The PDK used here is ASAP7 with modified .lib files: the timing, capacitance and power values were changed, while the .lef, .gds and wire RC files are unchanged. All results below are for the modified .lib, and differ from what the original PDK gives.

<file path="src/rtl/mem_port_arbiter_pkg.sv">
// Shared definitions for the CPU/debug RAM port arbiter.
// Covers the halt-handshake state encodings, the requester IDs and the default widths.
package mem_port_arbiter_pkg;

    localparam int DEF_DATA_W = 16;
    localparam int DEF_ADDR_W = 8;

    typedef enum logic [1:0] {
        ST_SHARED = 2'd0,
        ST_DRAIN  = 2'd1,
        ST_HALTED = 2'd2
    } arb_state_t;

    // The numeric value doubles as the bit index in the two-bit request/grant vectors.
    typedef enum logic {
        REQ_CPU = 1'b0,
        REQ_DBG = 1'b1
    } req_id_t;

endpackage

</file>
<file path="src/rtl/mem_port_arbiter_rr_arb2.sv">
// Two-input round-robin picker that produces a one-hot grant among eligible requesters.
// On a tie, the requester that did not win last time is granted.
module rr_arb2
    import mem_port_arbiter_pkg::*;
(
    input  logic [1:0] i_req,
    input  logic [1:0] i_elig,
    input  req_id_t    i_last,
    output logic [1:0] o_gnt
);

    logic [1:0] w_live;

    always_comb begin
        w_live = i_req & i_elig;
        o_gnt  = w_live;
        if (w_live == 2'b11) begin
            o_gnt = (i_last == REQ_DBG) ? 2'b01 : 2'b10;
        end
    end

endmodule

</file>
<file path="src/rtl/mem_port_arbiter.sv">
// Shares the single-port RAM between the CPU and the debug loader, one access per cycle.
// Also implements the halt handshake, which drains CPU reads before debug gets exclusive access.
module mem_port_arbiter
    import mem_port_arbiter_pkg::*;
#(
    parameter int DATA_W = DEF_DATA_W,
    parameter int ADDR_W = DEF_ADDR_W
) (
    input  logic              clk,
    input  logic              reset,
    input  logic              cpu_req,
    input  logic              cpu_we,
    input  logic [ADDR_W-1:0] cpu_addr,
    input  logic [DATA_W-1:0] cpu_wdata,
    output logic              cpu_gnt,
    output logic              cpu_rvalid,
    output logic [DATA_W-1:0] cpu_rdata,
    input  logic              dbg_req,
    input  logic              dbg_we,
    input  logic [ADDR_W-1:0] dbg_addr,
    input  logic [DATA_W-1:0] dbg_wdata,
    output logic              dbg_gnt,
    output logic              dbg_rvalid,
    output logic [DATA_W-1:0] dbg_rdata,
    input  logic              dbg_halt,
    output logic              dbg_halted,
    output logic [ADDR_W-1:0] mem_addr,
    output logic              mem_we,
    output logic [DATA_W-1:0] mem_wdata,
    input  logic [DATA_W-1:0] mem_rdata
);

    arb_state_t r_state, w_state_nxt;
    req_id_t    r_last, w_last_nxt;
    logic       r_pend_valid;
    req_id_t    r_pend_owner;
    logic [1:0] w_elig, w_arb_gnt, w_gnt;
    logic       w_win_we;

    assign w_elig = {1'b1, (r_state == ST_SHARED)};

    rr_arb2 u_rr_arb2 (
        .i_req  ({dbg_req, cpu_req}),
        .i_elig (w_elig),
        .i_last (r_last),
        .o_gnt  (w_arb_gnt)
    );

    assign w_gnt   = reset ? 2'b00 : w_arb_gnt;
    assign cpu_gnt = w_gnt[REQ_CPU];
    assign dbg_gnt = w_gnt[REQ_DBG];

    always_comb begin
        mem_addr  = '0;
        mem_wdata = '0;
        w_win_we  = 1'b0;
        if (w_gnt[REQ_CPU]) begin
            mem_addr  = cpu_addr;
            mem_wdata = cpu_wdata;
            w_win_we  = cpu_we;
        end else if (w_gnt[REQ_DBG]) begin
            mem_addr  = dbg_addr;
            mem_wdata = dbg_wdata;
            w_win_we  = dbg_we;
        end
    end

    assign mem_we = w_win_we;

    always_comb begin
        w_state_nxt = r_state;
        w_last_nxt  = r_last;
        case (r_state)
            ST_SHARED: if (dbg_halt) w_state_nxt = ST_DRAIN;
            ST_DRAIN:  w_state_nxt = dbg_halt ? ST_HALTED : ST_SHARED;
            ST_HALTED: if (!dbg_halt) w_state_nxt = ST_SHARED;
            default:   w_state_nxt = ST_SHARED;
        endcase
        if (w_gnt[REQ_CPU]) begin
            w_last_nxt = REQ_CPU;
        end else if (w_gnt[REQ_DBG]) begin
            w_last_nxt = REQ_DBG;
        end
        // A held-off CPU must win the first tie after the halt is released.
        if (r_state != ST_SHARED && !dbg_halt) begin
            w_last_nxt = REQ_DBG;
        end
    end

    always_ff @(posedge clk) begin
        if (reset) begin
            r_state      <= ST_SHARED;
            r_last       <= REQ_DBG;
            r_pend_valid <= 1'b0;
            r_pend_owner <= REQ_CPU;
        end else begin
            r_state      <= w_state_nxt;
            r_last       <= w_last_nxt;
            r_pend_valid <= (w_gnt != 2'b00) && !w_win_we;
            r_pend_owner <= w_gnt[REQ_DBG] ? REQ_DBG : REQ_CPU;
        end
    end

    assign cpu_rvalid = !reset && r_pend_valid && (r_pend_owner == REQ_CPU);
    assign dbg_rvalid = !reset && r_pend_valid && (r_pend_owner == REQ_DBG);
    assign cpu_rdata  = cpu_rvalid ? mem_rdata : '0;
    assign dbg_rdata  = dbg_rvalid ? mem_rdata : '0;
    assign dbg_halted = !reset && (r_state == ST_HALTED);

endmodule
</file>
<file path="config.mk">
export PLATFORM = asap7
export DESIGN_NAME = mem_port_arbiter
export DESIGN_NICKNAME = d
export VERILOG_FILES = /design/src/rtl/mem_port_arbiter_pkg.sv /design/src/rtl/mem_port_arbiter_rr_arb2.sv /design/src/rtl/mem_port_arbiter.sv
export SDC_FILE = /design/constraint.sdc
export NUM_CORES = 1
export LEC_CHECK = 0
export BC_NLDM_LIB_FILES = /design/modified/asap7sc7p5t_AO_RVT_FF_nldm_211120.lib /design/modified/asap7sc7p5t_INVBUF_RVT_FF_nldm_220122.lib /design/modified/asap7sc7p5t_OA_RVT_FF_nldm_211120.lib /design/modified/asap7sc7p5t_SIMPLE_RVT_FF_nldm_211120.lib /design/modified/asap7sc7p5t_SEQ_RVT_FF_nldm_220123.lib
export BUFFER_PORTS_ARGS = -buffer_cell BUFx2_ASAP7_75t_R
export CORE_ASPECT_RATIO = 1.1
export CORE_MARGIN = 2
export CORE_UTILIZATION = 27
export CORNER = BC
export CTS_CLUSTER_DIAMETER = 15
export DETAILED_ROUTE_END_ITERATION = 8
export MAX_ROUTING_LAYER = M5
export PLACE_DENSITY = 0.77
export SYNTH_ARGS = -nofsm -noshare
export SYNTH_HDL_FRONTEND = slang
export SYNTH_SLANG_ARGS = --single-unit
</file>
<file path="constraint.sdc">
# times in ps, capacitances in fF
create_clock -name clk -period 150 [get_ports clk]
set_clock_uncertainty 20 [all_clocks]
set_input_delay 15 -clock clk [delete_from_list [all_inputs] [get_ports clk]]
set_output_delay 15 -clock clk [all_outputs]
set_load 2 [all_outputs]
</file>
<file path="asap7_excerpts/config.mk">
# From asap7/config.mk (excerpt)
# A value set with ?= is a default, which the design's own settings replace.
export DONT_USE_CELLS          = *x1p*_ASAP7* *xp*_ASAP7*
export DONT_USE_CELLS          += SDF* ICG*
export PLACE_DENSITY ?= 0.60
export MIN_ROUTING_LAYER       ?= M2
export MIN_CLK_ROUTING_LAYER   ?= M4
export MAX_ROUTING_LAYER       ?= M7
</file>
<file path="asap7_excerpts/tech.lef">
# From asap7/lef/asap7_tech_1x_201209.lef (excerpt)
LAYER M1
  TYPE ROUTING ;
  DIRECTION VERTICAL ;
  PITCH 0.036 ;
  WIDTH 0.018 ;
END M1
LAYER M2
  TYPE ROUTING ;
  DIRECTION HORIZONTAL ;
  WIDTH 0.018 ;
  PITCH 0.045 0.036 ;
END M2
LAYER M3
  TYPE ROUTING ;
  DIRECTION VERTICAL ;
  PITCH 0.036 ;
  WIDTH 0.018 ;
END M3
LAYER M4
  TYPE ROUTING ;
  DIRECTION HORIZONTAL ;
  PITCH 0.048 ;
  WIDTH 0.024 ;
END M4
LAYER M5
  TYPE ROUTING ;
  DIRECTION VERTICAL ;
  PITCH 0.048 ;
  WIDTH 0.024 ;
END M5
LAYER M6
  TYPE ROUTING ;
  DIRECTION HORIZONTAL ;
  PITCH 0.064 ;
  WIDTH 0.032 ;
END M6
LAYER M7
  TYPE ROUTING ;
  DIRECTION VERTICAL ;
  PITCH 0.064 ;
  WIDTH 0.032 ;
  TYPE ROUTING ;
  DIRECTION VERTICAL ;
END M7
# From asap7/lef/asap7sc7p5t_28_R_1x_220121a.lef (excerpt)
SITE asap7sc7p5t
  CLASS CORE ;
  SIZE 0.054 BY 0.270 ;
END asap7sc7p5t
</file>
<file path="asap7_excerpts/setRC.tcl">
# From asap7/setRC.tcl (excerpt)
# kohm/um and fF/um, for estimates until the routed wires are extracted.
set_layer_rc -layer M2 -resistance 4.62311E-02 -capacitance 1.84542E-01
set_layer_rc -layer M3 -resistance 3.63251E-02 -capacitance 1.53955E-01
set_layer_rc -layer M4 -resistance 2.03083E-02 -capacitance 1.89434E-01
set_layer_rc -layer M5 -resistance 1.93005E-02 -capacitance 1.71593E-01
set_layer_rc -layer M6 -resistance 1.18619E-02 -capacitance 1.76146E-01
set_layer_rc -layer M7 -resistance 1.25311E-02 -capacitance 1.47030E-01
set_wire_rc -signal -resistance 3.23151E-02 -capacitance 1.73323E-01
set_wire_rc -clock -resistance 5.13971E-02 -capacitance 1.44549E-01
</file>
<file path="asap7_excerpts/modified/cells.lib">
/* modified .lib: these are not the original PDK's values */
/* Excerpt of the modified library that the flow read. It holds, for a selection of cell families,
   the type with the most total area after synthesis of run 1. It also covers part of the worst
   setup path after synthesis of run 1. Delay tables are given for some arcs of that path, cut to
   the rows and columns near its slews and loads. Of an arc's conditions, only those that set its
   delay on the path are kept. The other tables are samples, cut to their first index points. Units
   and nominal conditions, the same in each file, are given once. Other cells, attributes and tables
   are omitted. */
/* /design/modified/asap7sc7p5t_AO_RVT_FF_nldm_211120.lib (modified) */
library (asap7sc7p5t_AO_RVT_FF_nldm_211120) {
  delay_model : table_lookup;
  capacitive_load_unit (1,ff);
  leakage_power_unit : "1pW";
  time_unit : "1ps";
  voltage_unit : "1V";
  input_threshold_pct_fall : 50;
  input_threshold_pct_rise : 50;
  nom_voltage : 0.77;
  output_threshold_pct_fall : 50;
  output_threshold_pct_rise : 50;
  slew_lower_threshold_pct_fall : 10;
  slew_lower_threshold_pct_rise : 10;
  slew_upper_threshold_pct_fall : 90;
  slew_upper_threshold_pct_rise : 90;
  lu_table_template (delay_template_7x7_x1) {
    variable_1 : input_net_transition;
    variable_2 : total_output_net_capacitance;
  }
  power_lut_template (power_template_7x7_x1) {
    variable_1 : input_transition_time;
    variable_2 : total_output_net_capacitance;
  }
  cell (AO21x1_ASAP7_75t_R) {
    area : 0.08748;
    pin (Y) {
      direction : output;
      function : "(A1 * A2) + (B)";
      timing () {
        related_pin : "B";
        timing_sense : positive_unate;
        timing_type : combinational;
        when : "(!A1 * A2)";
        cell_rise (delay_template_7x7_x1) {
          index_1 ("5, 10, 20");
          index_2 ("1.44, 2.88");
          values ( \
            "9.48305, 12.4607", \
            "10.5932, 13.5801", \
            "12.2387, 15.2554" \
          );
        }
      }
    }
    pin (A1) {
      direction : input;
      capacitance : 0.582808;
      rise_capacitance : 0.582808;
      fall_capacitance : 0.574901;
    }
    pin (A2) {
      direction : input;
      capacitance : 0.596123;
      rise_capacitance : 0.596123;
      fall_capacitance : 0.595961;
    }
    pin (B) {
      direction : input;
      capacitance : 0.596395;
      rise_capacitance : 0.589209;
      fall_capacitance : 0.596395;
    }
  }
  cell (AO32x1_ASAP7_75t_R) {
    area : 0.11664;
    leakage_power () {
      value : 61.5975;
    }
    pin (Y) {
      direction : output;
      function : "(A1 * A2 * A3) + (B1 * B2)";
      internal_power () {
        related_pin : "B2";
        when : "(!A1 * !A2 * !A3 * B1)";
        rise_power (power_template_7x7_x1) {
          index_1 ("5, 10");
          index_2 ("0.72, 1.44, 2.88");
          values ( \
            "0.238132, 0.246796, 0.256626", \
            "0.231356, 0.239413, 0.249169" \
          );
        }
      }
    }
    pin (A1) {
      direction : input;
      capacitance : 0.522577;
      rise_capacitance : 0.517971;
      fall_capacitance : 0.522577;
    }
    pin (A2) {
      direction : input;
      capacitance : 0.441553;
      rise_capacitance : 0.441553;
      fall_capacitance : 0.438405;
    }
    pin (A3) {
      direction : input;
      capacitance : 0.486401;
      rise_capacitance : 0.486401;
      fall_capacitance : 0.483002;
    }
    pin (B1) {
      direction : input;
      capacitance : 0.456754;
      rise_capacitance : 0.456049;
      fall_capacitance : 0.456754;
    }
    pin (B2) {
      direction : input;
      capacitance : 0.416504;
      rise_capacitance : 0.416504;
      fall_capacitance : 0.411678;
    }
  }
}
/* /design/modified/asap7sc7p5t_INVBUF_RVT_FF_nldm_220122.lib (modified) */
library (asap7sc7p5t_INVBUF_RVT_FF_nldm_211120) {
  lu_table_template (delay_template_7x7_x1) {
    variable_1 : input_net_transition;
    variable_2 : total_output_net_capacitance;
  }
  cell (BUFx2_ASAP7_75t_R) {
    area : 0.0729;
    leakage_power () {
      value : 88.7182;
    }
    pin (Y) {
      direction : output;
      function : "A";
      timing () {
        related_pin : "A";
        timing_sense : positive_unate;
        timing_type : combinational;
        cell_rise (delay_template_7x7_x1) {
          index_1 ("5, 10, 20");
          index_2 ("1.44, 2.88");
          values ( \
            "12.7047, 14.9943", \
            "14.2312, 16.5151", \
            "16.9366, 19.2062" \
          );
        }
      }
    }
    pin (A) {
      direction : input;
      capacitance : 0.784777;
      rise_capacitance : 0.784777;
      fall_capacitance : 0.78432;
    }
  }
  cell (INVx1_ASAP7_75t_R) {
    area : 0.04374;
    leakage_power () {
      value : 20.8744;
    }
    pin (Y) {
      direction : output;
      function : "!A";
      timing () {
        related_pin : "A";
        timing_sense : negative_unate;
        timing_type : combinational;
        cell_rise (delay_template_7x7_x1) {
          index_1 ("5, 10");
          index_2 ("0.72, 1.44, 2.88");
          values ( \
            "6.38359, 8.81087, 13.5639", \
            "8.20021, 10.8778, 15.6094" \
          );
        }
      }
    }
    pin (A) {
      direction : input;
      capacitance : 0.752088;
      rise_capacitance : 0.752046;
      fall_capacitance : 0.752088;
    }
  }
}
/* /design/modified/asap7sc7p5t_OA_RVT_FF_nldm_211120.lib (modified) */
library (asap7sc7p5t_OA_RVT_FF_nldm_211120) {
  lu_table_template (delay_template_7x7_x1) {
    variable_1 : input_net_transition;
    variable_2 : total_output_net_capacitance;
  }
  cell (OA211x2_ASAP7_75t_R) {
    area : 0.11664;
    leakage_power () {
      value : 63.7246;
    }
    pin (Y) {
      direction : output;
      function : "(A1 * B * C) + (A2 * B * C)";
      timing () {
        related_pin : "A1";
        timing_sense : positive_unate;
        timing_type : combinational;
        cell_rise (delay_template_7x7_x1) {
          index_1 ("5, 10");
          index_2 ("1.44, 2.88");
          values ( \
            "19.7462, 22.6884", \
            "21.1943, 24.0389" \
          );
        }
      }
    }
    pin (A1) {
      direction : input;
      capacitance : 0.687281;
      rise_capacitance : 0.681532;
      fall_capacitance : 0.687281;
    }
    pin (A2) {
      direction : input;
      capacitance : 0.724432;
      rise_capacitance : 0.723985;
      fall_capacitance : 0.724432;
    }
    pin (B) {
      direction : input;
      capacitance : 0.555012;
      rise_capacitance : 0.555012;
      fall_capacitance : 0.54647;
    }
    pin (C) {
      direction : input;
      capacitance : 0.568021;
      rise_capacitance : 0.568021;
      fall_capacitance : 0.55771;
    }
  }
}
/* /design/modified/asap7sc7p5t_SIMPLE_RVT_FF_nldm_211120.lib (modified) */
library (asap7sc7p5t_SIMPLE_RVT_FF_nldm_250407) {
  lu_table_template (delay_template_7x7) {
    variable_1 : input_net_transition;
    variable_2 : total_output_net_capacitance;
  }
  power_lut_template (power_template_7x7) {
    variable_1 : input_transition_time;
    variable_2 : total_output_net_capacitance;
  }
  cell (AND2x2_ASAP7_75t_R) {
    area : 0.08748;
    cell_leakage_power : 61.231;
    leakage_power () {
      value : 61.231;
    }
    pin (Y) {
      direction : output;
      function : "(A * B)";
      internal_power () {
        related_pin : "B";
        rise_power (power_template_7x7) {
          index_1 ("5, 10");
          index_2 ("1.44, 2.88, 5.76");
          values ( \
            "0.808464, 0.835461, 0.861447", \
            "0.796239, 0.819837, 0.848452" \
          );
        }
      }
    }
    pin (A) {
      direction : input;
      capacitance : 0.695598;
      rise_capacitance : 0.695598;
      fall_capacitance : 0.68171;
    }
    pin (B) {
      direction : input;
      capacitance : 0.709724;
      rise_capacitance : 0.708651;
      fall_capacitance : 0.709724;
    }
  }
  cell (AND3x1_ASAP7_75t_R) {
    area : 0.08748;
    pin (Y) {
      direction : output;
      function : "(A * B * C)";
      timing () {
        related_pin : "A";
        timing_sense : positive_unate;
        timing_type : combinational;
        cell_rise (delay_template_7x7) {
          index_1 ("20, 40, 80");
          index_2 ("2.88, 5.76");
          values ( \
            "32.8286, 42.5909", \
            "37.1647, 47.1247", \
            "43.0371, 52.9662" \
          );
        }
      }
      timing () {
        related_pin : "B";
        timing_sense : positive_unate;
        timing_type : combinational;
        cell_rise (delay_template_7x7) {
          index_1 ("20, 40");
          index_2 ("1.44, 2.88");
          values ( \
            "27.0727, 32.5167", \
            "30.4529, 36.0214" \
          );
        }
      }
    }
    pin (A) {
      direction : input;
      capacitance : 0.803586;
      rise_capacitance : 0.802479;
      fall_capacitance : 0.803586;
    }
    pin (B) {
      direction : input;
      capacitance : 0.75331;
      rise_capacitance : 0.75331;
      fall_capacitance : 0.739569;
    }
    pin (C) {
      direction : input;
      capacitance : 0.793863;
      rise_capacitance : 0.793863;
      fall_capacitance : 0.779178;
    }
  }
  cell (NAND3x1_ASAP7_75t_R) {
    area : 0.16038;
    cell_leakage_power : 106.98;
    leakage_power () {
      value : 106.98;
    }
    pin (Y) {
      direction : output;
      function : "(!A) + (!B) + (!C)";
      timing () {
        related_pin : "A";
        timing_sense : negative_unate;
        timing_type : combinational;
        cell_rise (delay_template_7x7) {
          index_1 ("5, 10, 20");
          index_2 ("0.72, 1.44");
          values ( \
            "5.06202, 6.59359", \
            "6.19758, 7.69235", \
            "7.94625, 9.8455" \
          );
        }
      }
    }
    pin (A) {
      direction : input;
      capacitance : 1.34965;
      rise_capacitance : 1.34546;
      fall_capacitance : 1.34965;
    }
    pin (B) {
      direction : input;
      capacitance : 1.31286;
      rise_capacitance : 1.31286;
      fall_capacitance : 1.27023;
    }
    pin (C) {
      direction : input;
      capacitance : 1.26674;
      rise_capacitance : 1.26674;
      fall_capacitance : 1.21952;
    }
  }
  cell (NOR2x1_ASAP7_75t_R) {
    area : 0.08748;
    cell_leakage_power : 48.1665;
    leakage_power () {
      value : 48.1665;
    }
    pin (Y) {
      direction : output;
      function : "(!A * !B)";
      timing () {
        related_pin : "A";
        timing_sense : negative_unate;
        timing_type : combinational;
        cell_rise (delay_template_7x7) {
          index_1 ("5, 10, 20");
          index_2 ("0.72, 1.44");
          values ( \
            "6.72714, 8.60009", \
            "7.93548, 9.86821", \
            "9.49221, 11.7966" \
          );
        }
      }
    }
    pin (A) {
      direction : input;
      capacitance : 1.34001;
      rise_capacitance : 1.29488;
      fall_capacitance : 1.34001;
    }
    pin (B) {
      direction : input;
      capacitance : 1.35815;
      rise_capacitance : 1.35815;
      fall_capacitance : 1.35574;
    }
  }
  cell (XOR2x2_ASAP7_75t_R) {
    area : 0.16038;
    cell_leakage_power : 89.9004;
    leakage_power () {
      value : 89.9004;
    }
    pin (Y) {
      direction : output;
      function : "(A * !B) + (!A * B)";
      timing () {
        related_pin : "A";
        timing_sense : non_unate;
        timing_type : combinational;
        cell_rise (delay_template_7x7) {
          index_1 ("5, 10");
          index_2 ("1.44, 2.88");
          values ( \
            "15.7255, 17.4855", \
            "16.7244, 18.4872" \
          );
        }
      }
    }
    pin (A) {
      direction : input;
      capacitance : 1.39416;
      rise_capacitance : 1.28621;
      fall_capacitance : 1.39416;
    }
    pin (B) {
      direction : input;
      capacitance : 1.51444;
      rise_capacitance : 1.51444;
      fall_capacitance : 1.50528;
    }
  }
}
/* /design/modified/asap7sc7p5t_SEQ_RVT_FF_nldm_220123.lib (modified) */
library (asap7sc7p5t_SEQ_RVT_FF_nldm_220123) {
  lu_table_template (delay_template_7x7) {
    variable_1 : input_net_transition;
    variable_2 : total_output_net_capacitance;
  }
  power_lut_template (passive_power_template_7x1) {
    variable_1 : input_transition_time;
  }
  cell (DFFHQNx1_ASAP7_75t_R) {
    area : 0.2916;
    leakage_power () {
      value : 146.177;
    }
    pin (QN) {
      direction : output;
      function : "IQN";
      timing () {
        related_pin : "CLK";
        timing_sense : non_unate;
        timing_type : rising_edge;
        cell_rise (delay_template_7x7) {
          index_1 ("5, 10, 20");
          index_2 ("2.88, 5.76, 11.52");
          values ( \
            "31.4743, 38.2206, 50.0298", \
            "32.6134, 39.3749, 51.1937", \
            "34.5363, 41.2837, 53.0919" \
          );
        }
      }
    }
    pin (CLK) {
      direction : input;
      capacitance : 0.610752;
      rise_capacitance : 0.605415;
      fall_capacitance : 0.610752;
      internal_power () {
        when : "(!D * !QN)";
        fall_power (passive_power_template_7x1) {
          index_1 ("5, 10");
          values ( \
            "1.1825, 1.17295" \
          );
        }
      }
    }
    pin (D) {
      direction : input;
      capacitance : 0.726979;
      rise_capacitance : 0.726979;
      fall_capacitance : 0.72453;
    }
    ff (IQN,IQNN) {
      clocked_on : "CLK";
      next_state : "!D";
    }
  }
}
</file>
Results with the modified .lib:
# [After elaboration in Yosys (flattened, before gate mapping)]
# Cells that the tools add are included.
[classes] eq_ne=5 mux=18 bitwise=2 n_reduce_logical=14
[ops] operator="two-way mux 16 bit" count=4
[ops] operator="two-way mux 8 bit" count=2
[ops] operator="two-way mux 2 bit" count=6
[ops] operator="logical AND 1 bit" count=6
[ops] operator="one-hot mux 2 bit (3 select lines)" count=1
[ops] operator="two-way mux 1 bit" count=5
[ops] operator="== test 2 bit (second input constant)" count=2
[ops] operator="inequality test 2 bit (second input constant)" count=2
[ops] operator="nonzero test 2 bit" count=2
[ops] operator="logical NOT 1 bit" count=3
[ops] operator="AND 2 bit" count=1
[ops] operator="== test 2 x 1 -> 1 bit (second input constant)" count=1
[ops] operator="logical NOT 2 bit" count=1
[ops] operator="AND reduction 2 bit" count=1
[ops] operator="OR reduction 2 bit" count=1
[ops] operator="inverter 1 bit" count=1
[totals] ff_bits=5 input_bits=71 out_inout_bits=62 elab_cells=43

# [Longest topological paths before layout]
# Gate-level depths: netlist of run 1.
[depth] word_depth=9 depth_mapped=4 ltp_nobuf=3

# [By module]
# A second synthesis of run 1 with hierarchy kept.
[unflattened] hier_cells=101 area_unflattened_um2=12.087
[modules_own_cells] mod="mem_port_arbiter" n_inst=1 cells_each=97 area_each_um2=11.708 seq_area_each_um2=1.458
[modules_own_cells] mod="rr_arb2" n_inst=1 cells_each=4 area_each_um2=0.379 seq_area_each_um2=0.000

# [Worst setup path before layout of run 1]
# Ideal clock, no wire load.
[synth_path] kind="register to output" from="register r_state[1]" to="output port mem_we" t_arrival_ps=121.8 required_time_ps=115.0 setup_slack_ps=-6.8 stages_incl_launch_ff=4 n_path_buf=0 path_cell_list="DFFHQNx1 > AND3x1 > AND3x1 > AO21x1"
[synth_between] elab_chain_len=7
[synth_lines] item="start, declared" line_no="mem_port_arbiter.sv:33" text="arb_state_t r_state, w_state_nxt;"
[synth_lines] item="start signal, assigned" line_no="mem_port_arbiter.sv:97" text="r_state <= w_state_nxt;"
[synth_lines] item="logical NOT 2 bit *" line_no="mem_port_arbiter.sv:40" text="assign w_elig = {1'b1, (r_state == ST_SHARED)};"
[synth_lines] item="AND 2 bit *" line_no="mem_port_arbiter_rr_arb2.sv:15" text="w_live = i_req & i_elig;"
[synth_lines] item="== test 2 bit" line_no="mem_port_arbiter_rr_arb2.sv:17" text="if (w_live == 2'b11) begin"
[synth_lines] item="two-way mux 2 bit *" line_no="mem_port_arbiter_rr_arb2.sv:17"
[synth_lines] item="two-way mux 2 bit *" line_no="mem_port_arbiter.sv:49" text="assign w_gnt = reset ? 2'b00 : w_arb_gnt;"
[synth_lines] item="two-way mux 1 bit" line_no="mem_port_arbiter.sv:61" text="end else if (w_gnt[REQ_DBG]) begin"
[synth_lines] item="two-way mux 1 bit *" line_no="mem_port_arbiter.sv:57" text="if (w_gnt[REQ_CPU]) begin"
[synth_lines] item="end, declared" line_no="mem_port_arbiter.sv:28" text="output logic mem_we,"
# Every way passes the cells marked *; elsewhere a longest branch is shown, timed or not.

# [Final worst setup path of run 1]
# Same ends and word-level chain as after synthesis.

# [The excerpt's cells in the synthesized netlist of run 1]
[synth_cells_by_type] cell="AND2x2" count=33 area_um2=2.887
[synth_cells_by_type] cell="AO32x1" count=24 area_um2=2.799
[synth_cells_by_type] cell="DFFHQNx1" count=5 area_um2=1.458
[synth_cells_by_type] cell="AND3x1" count=4 area_um2=0.350
[synth_cells_by_type] cell="BUFx2" count=4 area_um2=0.292
[synth_cells_by_type] cell="AO21x1" count=3 area_um2=0.262
[synth_cells_by_type] cell="OA211x2" count=2 area_um2=0.233
[synth_cells_by_type] cell="INVx1" count=4 area_um2=0.175
[synth_cells_by_type] cell="NAND3x1" count=1 area_um2=0.160
[synth_cells_by_type] cell="XOR2x2" count=1 area_um2=0.160
[synth_cells_by_type] cell="NOR2x1" count=1 area_um2=0.087
[synth_cells_by_type] cell="types not in the excerpt (8)" count=11 area_um2=1.487
[synth_cells_by_type] cell="total" count=93 area_um2=10.352

# [Worst setup path after synthesis of run 1, arc by arc]
# Ideal clock, no wire load.
[synth_launch] kind="register to output" launch_clock_arrival_ps=0.0
[synth_arcs] cell="DFFHQNx1" pins="CLK -> QN" edges="rise -> rise" input_transition_ps=0.0 fanout=6 output_load_fF=5.58 cell_delay_ps=36.6 out_arrival_ps=36.6
[synth_arcs] cell="AND3x1" pins="A -> Y" edges="rise -> rise" input_transition_ps=30.3 fanout=8 output_load_fF=4.78 cell_delay_ps=41.6 out_arrival_ps=78.2
[synth_arcs] cell="AND3x1" pins="B -> Y" edges="rise -> rise" input_transition_ps=39.7 fanout=2 output_load_fF=1.49 cell_delay_ps=30.6 out_arrival_ps=108.8
[synth_arcs] cell="AO21x1" pins="B -> Y" edges="rise -> rise" input_transition_ps=17.3 fanout=1 output_load_fF=2.00 cell_delay_ps=13.0 out_arrival_ps=121.8
[synth_capture] t_arrival_ps=121.8 required_time_ps=115.0 setup_slack_ps=-6.8

Results with the modified .lib:
==> results of run 1 <==
-- registers in the layout, indices dropped and copies added (netlist names) --
signal        cells
r_last            1
r_pend_valid      1
r_pend_owner      1
r_state           2
-- placed cells by master, fill, tap and decap left out --
cell,netlist,routed
AND2x2,33,10
AND2x4,0,23
AND3x1,4,3
AND3x2,0,2
AND3x4,2,5
AND4x1,2,2
AO21x1,3,3
AO32x1,24,24
AOI211x1,1,1
AOI21x1,1,1
BUFx2,4,91
BUFx3,1,37
BUFx4f,1,1
BUFx6f,2,30
DFFHQNx1,5,2
DFFHQNx2,0,3
INVx1,4,2
INVx2,0,2
INVx3,0,1
INVx4,1,1
NAND3x1,1,1
NOR2x1,1,1
OA211x2,2,5
XOR2x2,1,1
-- worst max-delay path, delay by kind of cell (launching register included) --
family	cells	cell delay, ps
and+or+nand+nor	2	63
DFF	1	36
buffers and inverters	1	13
AOI/OAI and AO/OA	1	11
-- power by group through the flow --
stage	clock network (mW)	registers, mW	logic (mW)
2_1_floorplan	0	0.0948	0.0957
3_3_place_gp	0	0.0944	0.197
3_5_place_dp	0	0.0945	0.197
4_1_cts	0.0579	0.0935	0.236
5_1_grt	0.0605	0.0938	0.270
6_report	0.0582	0.0936	0.262
-- worst max-delay path by stage --
stage                     from           end  slack [ps]  depth (start not counted)
floorplan           r_state[0]   mem_addr[5]          -2                          4
global placement         reset  mem_wdata[9]         -19                          5
detailed placement       reset   mem_addr[2]         -19                          5
CTS                     r_last        mem_we         -39                          5
global route        r_state[1]        mem_we         -41                          4
finish              r_state[1]        mem_we         -38                          4
-- stage by stage --
stage	setup slack [ps]	instances	utilization (%)	power, mW	instance area, µm²
after floorplan	-1.63	93	-	0.190	10.4
after global placement	-18.8	273	59.7	0.291	21.6
after detailed placement	-19.2	273	59.7	0.291	21.6
after CTS	-38.8	294	70.8	0.388	25.6
after global routing	-40.7	298	76.9	0.424	27.8
final	-37.9	298	76.9	0.414	27.8
-- cells by family (layout without fill, tap and decap cells) --
family	Yosys count	after routing	synth area share (%)
AOI/OAI and AO/OA	31	34	34.6
buffers and inverters	13	165	10.1
DFF	5	5	14.1
xor gates and xnor gates	1	1	1.55
and+or+nand+nor	43	47	39.6
-- metal layers --
metal / global-route usage [%] / share of wire, %
M7: - / 0
M2: 11.6 / 27
M4: 13.7 / 30
M3: 12.9 / 37
M6: - / 0
M5: 3.22 / 5.9
-- layout make-up --
type	count	share of cell area, %
Multi-Input combinational cell	82	36.9
Tap cell	46	4.82
Inverter	5	1.15
Clock inverter	1	0.157
Timing Repair Buffer	156	50.8
Sequential cell	5	5.40
Clock buffer	3	0.786
-- what timing repair did --
action	in CTS	in global routing
setup endpoints to repair	62	62
hold buffers	6	0
pin swaps	19	33
resized for setup	71	41
setup buffers	4	3
cloned	7	2
endpoints found under the hold margin	3	0
==> results.md, run 1 <==
- Status: complete, but fails checks
- Failing checks: setup timing
- M2 WL: 210 µm
- Number of global-route vias before repair: 1,817
- Max_cap viols: 0
- CTS tree: built
- Synth cell count leaders: 33 x AND2x2, 24 x AO32x1, 5 x DFFHQNx1
- IO Pins: about 130
- Switch Pwr: approximately 0.13 mW
- ANT nets after route: 0
- CP Capture Type: output port
- Clock sink count: 5
- Max_slew headroom: 89.3%
- Synth unique cells: 19
- Number of port buffers: between 100 and 150
- Post-synthesis cell count: 93
- Async SR Flop Fraction: 0%
- GPL Wtd Cong: approximately 0.7
- Max Fclk: 5320 MHz
- Layout cell share with drive strength beyond 1: 84.1%
- CTS root buffer: BUFx2
- Clock-pin slew of the registers on the worst-case setup and hold paths: roughly 10 ps
- Hold Crit Class: primary input to flip-flop
- Residual DRC: 0
- PwrDens: 14,900 nW/µm²
- Synth warnings: 1
- Hold Path Depth: 3
- WHS Endpoint: r_state[0]
- P_leak: 19.8 nW
- Hold wc startpoint: dbg_halt
- Most common cell in the netlist: AND2x2
- Max IR drop VDD: between 0.01 and 0.015 V
- Max Slew Vio Count: 0
- TritonRoute pass-1 iters: 6
- RSZ-0062 raised after global routing: yes
- H-tree levels: 1
- Vias: ~1,900
- Mapped Nets: 164
- Post-DP HPWL: roughly 570 µm
- Switch share: between 30 and 40%
- Starting Density: between 20 and 30%
- CTS Buf Count: 3
- Register share of total power: 22.6%
- Antenna diodes: 0
- Row cnt: 23
- Worst flop-to-flop path endpoint: r_pend_valid
- Fin Hold WS: approximately 1.5 ps
- Final worst slack: -37.9 ps
- Routed len/inst: around 2.6 µm
- Clock power frac: between 10% and 20%
- CP arrival: 153 ps
- Synth Area per Inst: 0.111 µm²
- FF/Latch Area: about 1.5 µm²
- FILL cells: around 160
- Startpoint types: flip-flop
- Worst Path Class, Setup: flip-flop to output port
- Final WL: just under 800 µm
- Worst slew pin tran: roughly 34 ps
- P_int: 0.285 mW
- Clk Latency, worst-skew pair: roughly 28 ps
- Worst-path fanout max: 6
- GRT Residual Overflow: 0
- Area of the die: roughly 100 µm²
- GRT Total Usage: between 10% and 20%
- Critical Path RT: ~120 ps
- Syn Std Cell Area: between 10 and 15 µm²
- Synth Register Bits: 5
- Top area cells in the synthesized netlist: AND2x2 28%, AO32x1 27%, DFFHQNx1 14%
- Final Hold Viols: 0
- Comb power frac: 63.3%
- Largest area contributor in the netlist: AND2x2
- First-pass GRT wire length: between 1000 and 1500 µm
- Ys flop type: DFFHQNx1
- Via/cell ratio: ~6.3
- Tmin final: between 150 and 200 ps
- DIE WIDTH: 9.90 µm
- Fin Setup TNS: -2068 ps
- Final-report setup violation count: 62
- Fin nets: ~320
- Multi-input logic area: just over 10 µm²
- DRT iter0 DRCs: 31
- Final worst-path cycle share: 125%
- R2R Path Start: r_state[1]
- M4 routed WL: between 200 and 250 µm
- M3 Routed Length: about 280 µm
- Reg2Reg Depth: 4
- Worst reg-to-reg setup slack: between 5 and 6 ps
- Register area share after synthesis: between 10% and 20%
- Worst-path cell chain: AND3x4 > AND3x1 > AO21x1 > BUFx3
- Area fraction of the dominant cell type after synthesis: between 20% and 30%
- Area grow syn2layout: 169%
- Placeable Area: ~36 µm²
- Die height: 10.5 µm
- Clock buffer depth: 2
- Slowest cell on the critical path: DFFHQNx2
- Worst path max stage delay: between 30 and 40 ps
- Pin count of the biggest net entering global routing: 15
No activity file was read; power rests on OpenSTA's default activity.
==> run 2: changes to the inputs <==
--- a/config.mk
+++ b/config.mk
@@ -9,12 +9,12 @@
 export BUFFER_PORTS_ARGS = -buffer_cell BUFx2_ASAP7_75t_R
 export CORE_ASPECT_RATIO = 1.1
 export CORE_MARGIN = 2
-export CORE_UTILIZATION = 27
+export CORE_UTILIZATION = 30
 export CORNER = BC
 export CTS_CLUSTER_DIAMETER = 15
 export DETAILED_ROUTE_END_ITERATION = 8
 export MAX_ROUTING_LAYER = M5
-export PLACE_DENSITY = 0.77
+export PLACE_DENSITY = 0.81
 export SYNTH_ARGS = -nofsm -noshare
 export SYNTH_HDL_FRONTEND = slang
 export SYNTH_SLANG_ARGS = --single-unit
==> constraint.sdc (replaced) <==
# times in ps, capacitances in fF
create_clock -name clk -period 204 [get_ports clk]
set_clock_uncertainty 20 [all_clocks]
set_input_delay 20.4 -clock clk [delete_from_list [all_inputs] [get_ports clk]]
set_output_delay 20.4 -clock clk [all_outputs]
set_load 2 [all_outputs]
Results with the modified .lib:
==> results.md, run 2 (synthesis results as in run 1) <==
- CTS Buf Count: 3 (unchanged)
- First-pass GRT wire length: 877 µm (-15%)
- Final Cell Area: 21.5 µm² (-23%)
- Worst reg-to-reg setup slack: 54 ps (+48 ps)
- Reg2Reg Depth: 4 (unchanged)
- WHS Endpoint: r_pend_valid
- Starting Density: 31.6% (+3.1 points)
- GPL Wtd Cong: 0.673 (-5.8%)
- IO Pins: 133 (unchanged)
- Worst Path Class, Setup: flip-flop to output port
- Worst slew pin tran: 37.4 ps (+3.10 ps)
- Placeable Area: 32.7 µm² (-9.7%)
- Worst-path fanout max: 13 (+7)
- GRT Total Usage: 9.78% (-0.82 points)
- CP Capture Type: output port
- P_leak: 12.2 nW (-38%)
- Most common cell after layout, fill and taps aside: BUFx2
- GRT Residual Overflow: 0 (unchanged)
- Area grow syn2layout: 108%
- Hold Crit Class: primary input to flip-flop
- Critical Path RT: 164 ps (+49 ps)
- Commonest non-fill, non-tap cells in the layout: 139 x BUFx2, 33 x AND2x2, 24 x AO32x1
- Max_cap viols: 0 (unchanged)
- H-tree levels: 1 (unchanged)
- Final Hold Viols: 0 (unchanged)
- PwrDens: 11,600 nW/µm² (-22%)
- Die height: 10.2 µm (-3.2%)
- DRT iter0 DRCs: 47 (+52%)
- Final-report setup violation count: 0 (-100%)
- CTS tree: built
- Status: completed
- TritonRoute pass-1 iters: 4 (-2)
- RSZ-0062 raised after global routing: no
- Row cnt: 22 (-4.3%)
- M4 routed WL: 226 µm (-2.6%)
- Clock sink count: 5 (unchanged)
- Tmin final: ~200 ps
- Number of global-route vias before repair: 1,635 (-10%)
- Clock-pin slew of the registers on the worst-case setup and hold paths: 10 ps (about the same)
- Dpl cell area: 20.7 µm² (-4.1%)
- Final WL: 637 µm (-18%)
- Clock buffer depth: 2 (unchanged)
- Busiest grt layer: M4
- Number of port buffers: 132 (unchanged)
- M3 Track Usage GR: 10.6% (-2.3 points)
- Startpoint types: flip-flop
- CP arrival: 159 ps (+6 ps)
- Via/cell ratio: 6.07 (-4.1%)
- Clk Latency, worst-skew pair: 27 ps (about the same)
- Final worst-path cycle share: 97.6%
- Layout cell share with drive strength beyond 1: 79.9% (-4.2 points)
- R2R Path Start: r_state[0]
- Max_slew headroom: 88.3% (-0.97 points)
- Utilization after layout: 65.8% (-11 points)
- Fin Setup TNS: 0 ps (+2068 ps)
- Max IR drop VDD: 0.00638 V (-37%)
- Routed len/inst: 2.33 µm (-10%)
- DIE WIDTH: 9.60 µm (-3.1%)
- Pin count of the biggest net entering global routing: 25 (+10)
- M4 usage: 13.7% (+0.038 points)
- Fin Hold WS: 4.87 ps (+3.41 ps)
- Hold wc startpoint: reset
- FILL cells: 203 (+24%)
- Area of the die: 97.5 µm² (-6.1%)
- Antenna diodes: 0 (unchanged)
- Post-DP HPWL: 563 µm (-0.72%)
- M3 Routed Length: 199 µm (-30%)
- Largest register FFs: 2 (unchanged)
- Multi-input logic area: 8.08 µm² (-21%)
- Fin nets: 301 (-7.1%)
- Max Fclk: between 5000 and 6000 MHz
- Residual DRC: 0 (unchanged)
- Max Slew Vio Count: 0 (unchanged)
- Largest register by flop count: r_state
- Vias: 1,656 (-12%)
- CTS root buffer: BUFx2
- Hold Path Depth: 4 (+1)
- M2 WL: 166 µm (-21%)
- FF/Latch Area: 1.46 µm² (-2.9%)
- M2 Track Usage GR: 10.9% (-0.72 points)
- Worst flop-to-flop path endpoint: r_pend_valid
- ANT nets after route: 0 (unchanged)
run 2: changes by cell type in the layout (fill, tap and decap cells not counted), sizes merged:
cell	delta
AND3	-4
OA211	-2
BUF	-17
run 2: layout make-up:
type | count | area share [%]
Timing Repair Buffer | 139 | 47.3
Multi-Input combinational cell | 76 | 37.5
Sequential cell | 5 | 6.78
Tap cell | 44 | 5.96
Inverter | 5 | 1.22
Clock buffer | 3 | 1.02
Clock inverter | 1 | 0.203
run 2: critical path, stage by stage, from the launching register on:
cell,delay (ps)
DFFHQNx1,41
NAND3x1,13
OA211x2,39
AO32x1,22
BUFx2,16
run 2: worst max-delay path by stage:
stage | startpoint | cells past startpoint | slack (ps) | end
floorplan | r_state[1] | 3 | 42 | mem_we
global placement | reset | 5 | 21 | mem_wdata[6]
detailed placement | reset | 5 | 21 | mem_addr[0]
CTS | r_state[1] | 4 | 2 | mem_we
global route | r_state[1] | 4 | 0.04 | mem_wdata[14]
finish | r_state[1] | 4 | 5 | mem_wdata[4]
run 2: per-layer routing:
layer,share of wire (%),vias to the layer above
M1,-,633
M2,26,766
M3,31,216
M4,35,41
M5,7.1,0
M6,0,0
M7,0,-
run 2: metrics by stage:
stage / power, mW / instances / setup WS (ps)
3_3_place_gp: 0.205 / 264 / 20.9
5_1_grt: 0.259 / 273 / 0.0399
4_1_cts: 0.250 / 273 / 2.27
3_5_place_dp: 0.205 / 264 / 20.9
2_1_floorplan: 0.139 / 93 / 41.8
6_report: 0.250 / 273 / 4.99
run 2: repair_timing:
| action | CTS | global route |
|---|---|---|
| cloned | 1 | 0 |
| resized for setup | 1 | 1 |
| endpoints found under the setup margin | 25 | 17 |
| setup buffers | 0 | 0 |
| hold buffers | 4 | 0 |
| hold endpoints to repair | 3 | 0 |
run 2: report_power, final:
part / internal (mW) / leakage, nW / total [mW] / switching (mW)
Sequential: 0.0650 / 0.758 / 0.0685 / 0.00352
Combinational: 0.0851 / 11.3 / 0.140 / 0.0553
Clock: 0.0236 / 0.144 / 0.0415 / 0.0179
==> run 3: changes to the inputs <==
--- a/config.mk
+++ b/config.mk
@@ -9,12 +9,14 @@
 export BUFFER_PORTS_ARGS = -buffer_cell BUFx2_ASAP7_75t_R
 export CORE_ASPECT_RATIO = 1.1
 export CORE_MARGIN = 2
-export CORE_UTILIZATION = 30
+export CORE_UTILIZATION = 33
 export CORNER = BC
 export CTS_CLUSTER_DIAMETER = 15
 export DETAILED_ROUTE_END_ITERATION = 8
 export MAX_ROUTING_LAYER = M5
-export PLACE_DENSITY = 0.81
+export PLACE_DENSITY = 0.82
 export SYNTH_ARGS = -nofsm -noshare
 export SYNTH_HDL_FRONTEND = slang
+export SYNTH_HIERARCHICAL = 1
+export SYNTH_MINIMUM_KEEP_SIZE = 0
 export SYNTH_SLANG_ARGS = --single-unit
Results with the modified .lib:
==> results.md, run 3 <==
- Status: complete, but fails checks
- Failing checks: setup timing
- Placeable Area: 33.7 µm² (+2.9%)
- Max_cap viols: 0 (unchanged)
- Critical Path RT: 164 ps (about the same)
- Register share of total power: 26.6% (-0.8 points)
- GRT Total Usage: 9.16% (-0.62 points)
- Worst Path Class, Setup: flip-flop to output port
- GRT Residual Overflow: 0 (unchanged)
- Most common cell after layout, fill and taps aside: BUFx2
- Fin nets: 311 (+3.3%)
- FILL cells: 195 (-3.9%)
- TritonRoute pass-1 iters: 4 (unchanged)
- Max_slew headroom: 84.2% (-4.1 points)
- Ys flop type: DFFHQNx1
- Startpoint types: flip-flop
- Number of port buffers: 132 (unchanged)
- Synth unique cells: 18 (-1)
- Final WL: 630 µm (-1.1%)
- RSZ-0062 raised after global routing: yes
- GPL Wtd Cong: 0.633 (-5.8%)
- Pin count of the biggest net entering global routing: 20 (-20%)
- Top area cells in the synthesized netlist: AO32x1 24%, AND2x4 22%, AND2x2 14%
- First-pass GRT wire length: 896 µm (+2.2%)
- Commonest non-fill, non-tap cells in the layout: 111 x BUFx2, 33 x BUFx3, 25 x AO32x1
- Number of global-route vias before repair: 1,650 (+0.92%)
- Via/cell ratio: 5.93 (-2.3%)
- Final Hold Viols: 0 (unchanged)
- CTS root buffer: BUFx2
- Max Slew Vio Count: 0 (unchanged)
- Layout cell share with drive strength beyond 1: 80.3% (+0.42 points)
- PwrDens: 10,300 nW/µm² (-11%)
- Antenna diodes: 0 (unchanged)
- Worst slew pin tran: 50.6 ps (+13.2 ps)
- Mapped Nets: 172 (+4.9%)
- Worst-path cell chain: AND2x4 > AND3x1 > NOR2x1 > AND3x4 > AO32x1 > BUFx3
- Hold Crit Class: primary input to flip-flop
- Switch share: 29.2% (-1.5 points)
- Fin Setup TNS: -773 ps (-773 ps)
- Area fraction of the dominant cell type after synthesis: 24.1% (-3.8 points)
- Routed len/inst: 2.23 µm (-4.6%)
- Utilization after layout: 71.3% (+5.6 points)
- Post-synthesis cell count: 101 (+8.6%)
- FF/Latch Area: 1.46 µm² (unchanged)
- Clock buffer depth: 2 (unchanged)
- CP Capture Type: output port
- Most common cell in the netlist: AO32x1
- Residual DRC: 0 (unchanged)
- P_int: 0.176 mW (+1.1%)
- H-tree levels: 1 (unchanged)
- Comb power frac: 56.6% (+0.5 points)
- Synth warnings: 33 (+32)
- Largest register FFs: 2 (unchanged)
- Worst path max stage delay: 34 ps (-6 ps)
- Register area share after synthesis: 12.1% (-2.0 points)
- CP arrival: 195 ps (+36 ps)
- Synth cell count leaders: 25 x AO32x1, 19 x AND2x2, 18 x AND2x4, 8 x BUFx2, 6 x INVx1
- DIE WIDTH: 9.77 µm (+1.8%)
- Starting Density: 35.9% (+4.2 points)
- Largest area contributor in the netlist: AO32x1
- Area of the die: 101 µm² (+3.6%)
- Syn Std Cell Area: 12.1 µm² (+17%)
- Die height: 10.3 µm (+1.8%)
- Synth Register Bits: 5 (unchanged)
- Clk Latency, worst-skew pair: 27 ps (about the same)
- Clock power frac: 16.8% (+0.2 points)
- P_leak: 15.3 nW (+25%)
- CTS tree: built
- Final worst slack: -31.4 ps (-36.4 ps)
- Row cnt: 22 (unchanged)
- Clock-pin slew of the registers on the worst-case setup and hold paths: 10 ps (about the same)
- Pre-CTS WS: -8.03 ps (-28.9 ps)
- Worst-path fanout max: 13 (unchanged)
- Max IR drop VDD: 0.00796 V (+25%)
- Switch Pwr: 0.0724 mW (-5.7%)
- Slowest cell on the critical path: DFFHQNx1
- Synth Area per Inst: 0.120 µm² (+7.5%)
- CTS Buf Count: 3 (unchanged)
- Vias: 1,677 (+1.3%)
- Post-DP HPWL: 546 µm (-3.1%)
- IO Pins: 133 (unchanged)
- Async SR Flop Fraction: 0% (unchanged)
- Largest register by flop count: r_state
- DRT iter0 DRCs: 46 (-2.1%)
- Area grow syn2layout: 98.8%
- ANT nets after route: 0 (unchanged)
- Clock sink count: 5 (unchanged)
- Final worst-path cycle share: 115% (+18 points)
- Final-report setup violation count: 27 (+27)
- Tmin final: 235 ps (+36.4 ps)
- Max Fclk: 4250 MHz (-15%)
- Multi-input logic area: 9.55 µm² (+18%)
## run 3: cell count changes in the layout (fill, tap and decap cells not counted), moves of 3 or more
cell,delta
BUFx2,-28
AND2x2,-18
AND2x4,+22
BUFx3,+30
AO21x1,-3
## run 3: per-layer routing
layer  wire (µm)  global-route usage, %
M2           177                   10.7
M3           219                   10.6
M4           163                   9.37
M5            70                   5.20
M6             0                      -
M7             0                      -
## run 3: final timing paths
kind                    from      endpoint  slack [ps]  cells after the start
setup / recovery  r_state[1]  mem_wdata[7]         -31                      6
hold reg to reg   r_state[1]    r_state[1]          30                      2
hold / removal      dbg_halt    r_state[1]           7                      3
setup reg to reg  r_state[1]        r_last          10                      7
## run 3: what timing repair did
action	CTS	global route
gates resized for setup	32	3
hold buffers	1	1
endpoints found under the setup margin	27	39
setup buffers	2	0
endpoints found under the hold margin	2	1
cloned	3	0
pin swaps	1	1
## run 3: power groups by stage
stage | registers [mW] | logic [mW] | clock network [mW]
2_1_floorplan | 0.0677 | 0.0654 | 0
3_3_place_gp | 0.0675 | 0.124 | 0
3_5_place_dp | 0.0676 | 0.125 | 0
4_1_cts | 0.0661 | 0.139 | 0.0423
5_1_grt | 0.0660 | 0.145 | 0.0455
6_report | 0.0661 | 0.140 | 0.0416
## run 3: layout make-up
type	count	area share (%)
Tap cell	44	5.34
Clock inverter	1	0.182
Clock buffer	3	0.910
Inverter	7	1.58
Sequential cell	5	6.07
Multi-Input combinational cell	79	39.7
Tie cell	1	0.182
Timing Repair Buffer	143	46.0
## run 3: logic make-up (layout without fill, tap and decap cells)
group,Yosys count,after routing,share of synthesized area (%)
buffers and inverters,17,154,12.2
other,1,1,0.362
DFF,5,5,12.1
and+or+nand+nor,49,50,47.0
xor gates and xnor gates,1,1,1.33
AOI/OAI and AO/OA,28,28,27.0
## run 3: stage by stage
step	hold slack (ps)	area (µm²)	total power, mW	instances
2_1_floorplan	5.01	12.2	0.133	101
3_3_place_gp	22.4	22.4	0.192	272
3_5_place_dp	22.5	22.4	0.192	272
4_1_cts	1.01	23.8	0.248	282
5_1_grt	5.31	24.0	0.256	283
6_report	6.52	24.0	0.248	283
## run 3: critical path: cells and delay by family, from the launching register on
| family | cells | cell delay (ps) |
|---|---|---|
| and+or+nand+nor | 4 | 96 |
| DFF | 1 | 34 |
| AOI/OAI and AO/OA | 1 | 20 |
| buffers and inverters | 1 | 14 |
